File: config.mk
export PLATFORM = ihp-sg13g2
export DESIGN_NAME = wb_write_queue
export DESIGN_NICKNAME = d
export VERILOG_FILES = /design/src/rtl/wb_write_queue.sv
export SDC_FILE = /design/constraint.sdc
export NUM_CORES = 1
export LEC_CHECK = 0
export BUFFER_PORTS_ARGS = -buffer_cell sg13g2_buf_2
export CAP_MARGIN = 20
export CORE_MARGIN = 18
export CORE_UTILIZATION = 35
export DETAILED_ROUTE_END_ITERATION = 10
export PLACE_DENSITY = 0.49
export SLEW_MARGIN = 0
export SYNTH_ARGS = -nofsm -noshare
export SYNTH_HDL_FRONTEND = slang
export SYNTH_SLANG_ARGS = --single-unit
File: constraint.sdc
create_clock -name clk -period 3.5 [get_ports clk]
set_input_delay 0.35 -clock clk [delete_from_list [all_inputs] [get_ports clk]]
set_output_delay 0.35 -clock clk [all_outputs]
set_load 0.005 [all_outputs]
File: src/rtl/wb_write_queue.sv
// wb_write_queue: merges ALU results and queued load results onto one bank write port, with RAW hazard flags.
// Optional forwarding outputs (fwd*_data, fwd*_hit) are enabled by defining WBQ_BYPASS_EN.
module wb_write_queue #(
  parameter int DEPTH    = 4,
  parameter int ZERO_REG = 31
) (
  input  logic        clk,
  input  logic        rst_n,
  input  logic        alu_valid,
  input  logic [5:0]  alu_reg,
  input  logic [63:0] alu_data,
  input  logic        ld_valid,
  input  logic [5:0]  ld_reg,
  input  logic [63:0] ld_data,
  output logic        ld_ready,
  input  logic [5:0]  rd_reg1,
  input  logic [5:0]  rd_reg2,
  output logic        hazard1,
  output logic        hazard2,
`ifdef WBQ_BYPASS_EN
  output logic [63:0] fwd1_data,
  output logic [63:0] fwd2_data,
  output logic        fwd1_hit,
  output logic        fwd2_hit,
`endif
  output logic        wr_en,
  output logic [5:0]  wr_reg,
  output logic [63:0] wr_data
);
  localparam int AW = $clog2(DEPTH);

  logic [5:0]       reg_q [DEPTH];
  logic [5:0]       reg_d [DEPTH];
  logic [63:0]      data_q [DEPTH];
  logic [63:0]      data_d [DEPTH];
  logic [DEPTH-1:0] vld_q, vld_d;
  logic [AW-1:0]    wptr_q, wptr_d, rptr_q, rptr_d;
  logic [AW:0]      cnt_q, cnt_d;
  logic             wr_en_q, wr_en_d;
  logic [5:0]       wr_reg_q, wr_reg_d;
  logic [63:0]      wr_data_q, wr_data_d;
  logic             push, alu_ok, pop, head_ok;
  logic [5:0]       rd [2];
  logic             hit [2];

  function automatic logic disc(input logic [5:0] idx);
    return (idx == 6'(ZERO_REG)) || idx[5];
  endfunction

  assign ld_ready = (cnt_q != (AW+1)'(DEPTH));
  // Discardable loads still complete the handshake but never occupy a slot.
  assign push     = ld_valid && ld_ready && !disc(ld_reg);
  assign alu_ok   = alu_valid && !disc(alu_reg);
  assign pop      = !alu_ok && (cnt_q != '0);
  assign head_ok  = pop && vld_q[rptr_q];

  always_comb begin
    reg_d  = reg_q;
    data_d = data_q;
    vld_d  = vld_q;
    wptr_d = wptr_q;
    rptr_d = rptr_q;
    for (int i = 0; i < DEPTH; i++)
      if (alu_valid && reg_q[i] == alu_reg) vld_d[i] = 1'b0;
    if (pop) begin
      vld_d[rptr_q] = 1'b0;
      rptr_d        = rptr_q + 1'b1;
    end
    if (push) begin
      reg_d[wptr_q]  = ld_reg;
      data_d[wptr_q] = ld_data;
      vld_d[wptr_q]  = !(alu_valid && alu_reg == ld_reg);
      wptr_d         = wptr_q + 1'b1;
    end
    cnt_d     = cnt_q + (AW+1)'(push) - (AW+1)'(pop);
    wr_en_d   = alu_ok || head_ok;
    wr_reg_d  = alu_ok ? alu_reg : head_ok ? reg_q[rptr_q] : wr_reg_q;
    wr_data_d = alu_ok ? alu_data : head_ok ? data_q[rptr_q] : wr_data_q;
  end

  always_ff @(posedge clk or negedge rst_n) begin
    if (!rst_n) begin
      for (int i = 0; i < DEPTH; i++) begin
        reg_q[i]  <= '0;
        data_q[i] <= '0;
      end
      vld_q     <= '0;
      wptr_q    <= '0;
      rptr_q    <= '0;
      cnt_q     <= '0;
      wr_en_q   <= 1'b0;
      wr_reg_q  <= '0;
      wr_data_q <= '0;
    end else begin
      reg_q     <= reg_d;
      data_q    <= data_d;
      vld_q     <= vld_d;
      wptr_q    <= wptr_d;
      rptr_q    <= rptr_d;
      cnt_q     <= cnt_d;
      wr_en_q   <= wr_en_d;
      wr_reg_q  <= wr_reg_d;
      wr_data_q <= wr_data_d;
    end
  end

  assign rd[0] = rd_reg1;
  assign rd[1] = rd_reg2;

`ifdef WBQ_BYPASS_EN
  logic [63:0] fdat [2];
`endif

  // Walk head to tail so the youngest FIFO match wins; the wr_* stage overrides.
  always_comb begin : match_c
    logic [AW-1:0] idx;
    idx = '0;
    for (int k = 0; k < 2; k++) begin
      hit[k] = 1'b0;
`ifdef WBQ_BYPASS_EN
      fdat[k] = '0;
`endif
      for (int i = 0; i < DEPTH; i++) begin
        idx = rptr_q + AW'(i);
        if (vld_q[idx] && reg_q[idx] == rd[k]) begin
          hit[k] = 1'b1;
`ifdef WBQ_BYPASS_EN
          fdat[k] = data_q[idx];
`endif
        end
      end
      if (wr_en_q && wr_reg_q == rd[k]) begin
        hit[k] = 1'b1;
`ifdef WBQ_BYPASS_EN
        fdat[k] = wr_data_q;
`endif
      end
      if (disc(rd[k])) hit[k] = 1'b0;
    end
  end

`ifdef WBQ_BYPASS_EN
  assign hazard1   = 1'b0;
  assign hazard2   = 1'b0;
  assign fwd1_hit  = hit[0];
  assign fwd2_hit  = hit[1];
  assign fwd1_data = hit[0] ? fdat[0] : '0;
  assign fwd2_data = hit[1] ? fdat[1] : '0;
`else
  assign hazard1 = hit[0];
  assign hazard2 = hit[1];
`endif

  assign wr_en   = wr_en_q;
  assign wr_reg  = wr_reg_q;
  assign wr_data = wr_data_q;
endmodule

==> flow_summary.yaml <==
sta:
  relSlewSlack_pct: 73.0
  drv_fanout: 0
  min_period_ns: 2.61
  slew_violations: 0
  setup_tns_ns: 0
  rsz0062_at_grt: "no"
  period_share_pct: 74.6
  fin_skew_ns: 0.0111
  worstMarginPinSlew_ns: 0.677
  holdWs_ns: 0.222
  finalHoldViolCount: 0
  setup_violations: 0
  fmax_mhz: 383
floorplan:
  die_w_um: 344
  start_util_pct: 35.3
  num_io_pins: 230
  rows: 81
  tapCellCount: 0
  fp.coreArea_mm2: 0.0941
  die_h_um: 344
  dieArea_mm2: 0.118
global_routing:
  grt_use_total_pct: 7.41
  grt.overflow.total: 0
  antenna_found_initial: 0
  grt_max_degree: 9
  first_global_vias: 12800
  grt_pass1_wl_mm: 100
worst_setup_path:
  start_kind: "register"
  critical_path.max_stage_delay_ns: 0.35
  r2r-end: "wr_data[31]$_DFFE_PN0P_"
  reg2reg_depth: 8
  arrival_ns: 2.26
  critical_path_class: "register to output port"
  cp_max_fo: 8
  rr_startpoint: "rptr_q[1]$_DFFE_PN0P_"
  ff2ff_setup_slack_ns: 1.27
  cp_data_required_time_ns: 3.15
  slowest_stage: "dfrbpq_1"
  cp-end-kind: "output port"
  crit_top_cell: "buf_1"
  cp_cell_sequence: "buf_1 > buf_1 > mux4_1 > xnor2_1 > nand4_1 > nor4_1 > a21oi_1 > a221oi_1 > buf_2"
yosys:
  yosys-top-cells-area: "dfrbpq_1 53%, mux2_1 16%, mux4_1 9.8%, xnor2_1 2.8%, buf_8 2.6%"
  yosys.area.top_type_share_pct: 53.5
  seq_area_frac_synth_pct: 53.5
  synth_ff_type: "dfrbpq_1"
  synth_cells: 1361
  yosysWarnings: 1
  syn_avg_cell_area_um2: 24.4
  yosysTopAreaCell: "dfrbpq_1"
  syn-num-nets: 1517
  netlist_area_mm2: 0.0332
  synth_cell_types: 34
  ys_seq_elements: 362
route:
  ant_nets: 0
  route.metal3.wl_mm: 31.8
  wire_per_inst_um: 39.8
  first_pass_iters: 4
  vias: 11300
  routed_wirelength_mm: 67.6
  drtIter0Drc: 408
  wl_metal2_mm: 35.4
  drcViolationCount: 0
  wl_metal4_um: 378
  post_drt_via_cell_ratio: 6.68
place:
  dpl.hpwl_mm: 51.5
  placed_cells: 1639
  numPortBuffers: 229
  placed_area_mm2: 0.0347
  place_congestion: 0.499
power_and_ir_drop:
  max-vdd-ir-drop_mv: 4.71
  pwr-share-clk_pct: 20.4
  power.total_mw: 18.1
  p_int_mw: 14.0
  power.share.switching_pct: 22.7
  p_leak_nw: 3840
  seq_power_share_pct: 50.8
  power_switching_mw: 4.09
  comb_power_share_pct: 28.8
  powerDensity_mw_per_mm2: 484
clocking:
  post-cts-setup-buffer-count: 0
  clk_latency_ns: 0.29
  clk_path_buf_depth: 3
  htreeDepth: 3
  root_buffer: "buf_16"
  holdBufCountCts: 0
  cts_buffers: 55
  cts_tree: "built"
  clk_pin_slew_ns: 0.03
  cts.sinks: 362
  cts_resized: 0
status:
  status: "finished, final reports clean"
cells_and_area:
  layout_commonest_cell: "dfrbpq_1"
  syn_to_final_growth_pct: 12.6
  largest_register_ffs: 256
  fillers: 5493
  insertedDiodeCount: 0
  layout.nets: 1852
  fin_cells: 1697
  final_cell_mix: "362 x dfrbpq_1, 299 x mux2_1, 246 x buf_2, 173 x buf_1, 85 x mux4_1"
  regMostFlops: "data_q"
  fin_area_mm2: 0.0373
  drive_above_1_share_pct: 18.4
worst_hold_path:
  hold_depth: 3
  hold_start: "alu_data[11]"
  worst_hold_path_type: "input pin to register"
  holdPathEnd: "wr_data[11]$_DFFE_PN0P_"
job:
  cap_violations: 0
==> layout make-up <==
| class | instances | area [um2] | share of cell area (%) |
|---|---|---|---|
| clock buffers | 58 | 2630 | 7.05 |
| inverters | 6 | 32.7 | 0.0875 |
| multi-input cells | 850 | 13400 | 35.9 |
| flip-flops and latches | 362 | 17700 | 47.5 |
| repair buffers | 421 | 3530 | 9.44 |
==> worst max-delay path by stage <==
stage                              end             startpoint  cells after the start
6_report                       hazard2  rptr_q[0]$_DFFE_PN0P_                      9
5_1_grt                        hazard2  rptr_q[0]$_DFFE_PN0P_                      9
4_1_cts                        hazard2  rptr_q[0]$_DFFE_PN0P_                      9
3_5_place_dp   data_q[133]$_DFFE_PN0P_              ld_reg[0]                      8
3_3_place_gp                   hazard2  rptr_q[0]$_DFFE_PN0P_                      9
2_1_floorplan                  hazard2  rptr_q[0]$_DFFE_PN0P_                      8
==> layer usage <==
layer   vias to the layer above  global-route usage, %  part of all wire (%)
Metal5                        -                      0                     0
Metal4                        0                      0                  0.56
Metal3                       52                   12.6                    47
Metal2                     5373                   17.5                    52
Metal1                     5909                      -                     -
==> critical path, delay by kind of cell, from the launching register on <==
kind                      cells  cell delay, ns
buffers and inverters         3            0.62
DFF                           1            0.35
muxes                         1            0.34
and+or+nand+nor               2            0.32
AOI/OAI and AO/OA             2            0.25
xor gates and xnor gates      1            0.10
==> stage by stage <==
step / util (%) / setup slack, ns
2_1_floorplan: - / 2.00
3_3_place_gp: 36.9 / 1.14
3_5_place_dp: 36.9 / 1.11
4_1_cts: 39.7 / 0.779
5_1_grt: 39.7 / 0.560
6_report: 39.7 / 0.889
==> synthesized netlist by cell type (2+ instances only) <==
master / n
a221oi_1: 3
nand4_1: 15
buf_16: 2
nor2b_1: 67
xnor2_1: 64
o21ai_1: 74
nor3_1: 7
buf_8: 37
nand3_1: 10
nor2_1: 2
dfrbpq_1: 362
nand2_1: 77
nand2b_1: 10
nand3b_1: 3
buf_2: 50
inv_1: 6
nor4_1: 9
and2_1: 4
buf_1: 30
mux2_1: 299
xor2_1: 30
and4_1: 7
mux4_1: 85
a21oi_1: 73
or2_1: 2
buf_4: 24
nor2_2: 2
==> cell families after synthesis <==
group                     after synthesis  share of synthesized area, %
AOI/OAI and AO/OA                     151                          4.19
xor gates and xnor gates               94                          4.12
buffers and inverters                 149                          6.08
DFF                                   362                          53.5
muxes                                 384                          26.1
and+or+nand+nor                       221                          6.00
==> power groups by stage <==
stage,clock network [mW],logic (mW),registers [mW]
2_1_floorplan,0,4.45,8.82
3_3_place_gp,0,5.26,9.20
4_1_cts,3.73,5.30,9.19
3_5_place_dp,0,5.28,9.22
6_report,3.69,5.20,9.17
5_1_grt,3.87,5.70,9.35
No activity file was read; power rests on OpenSTA's default activity.
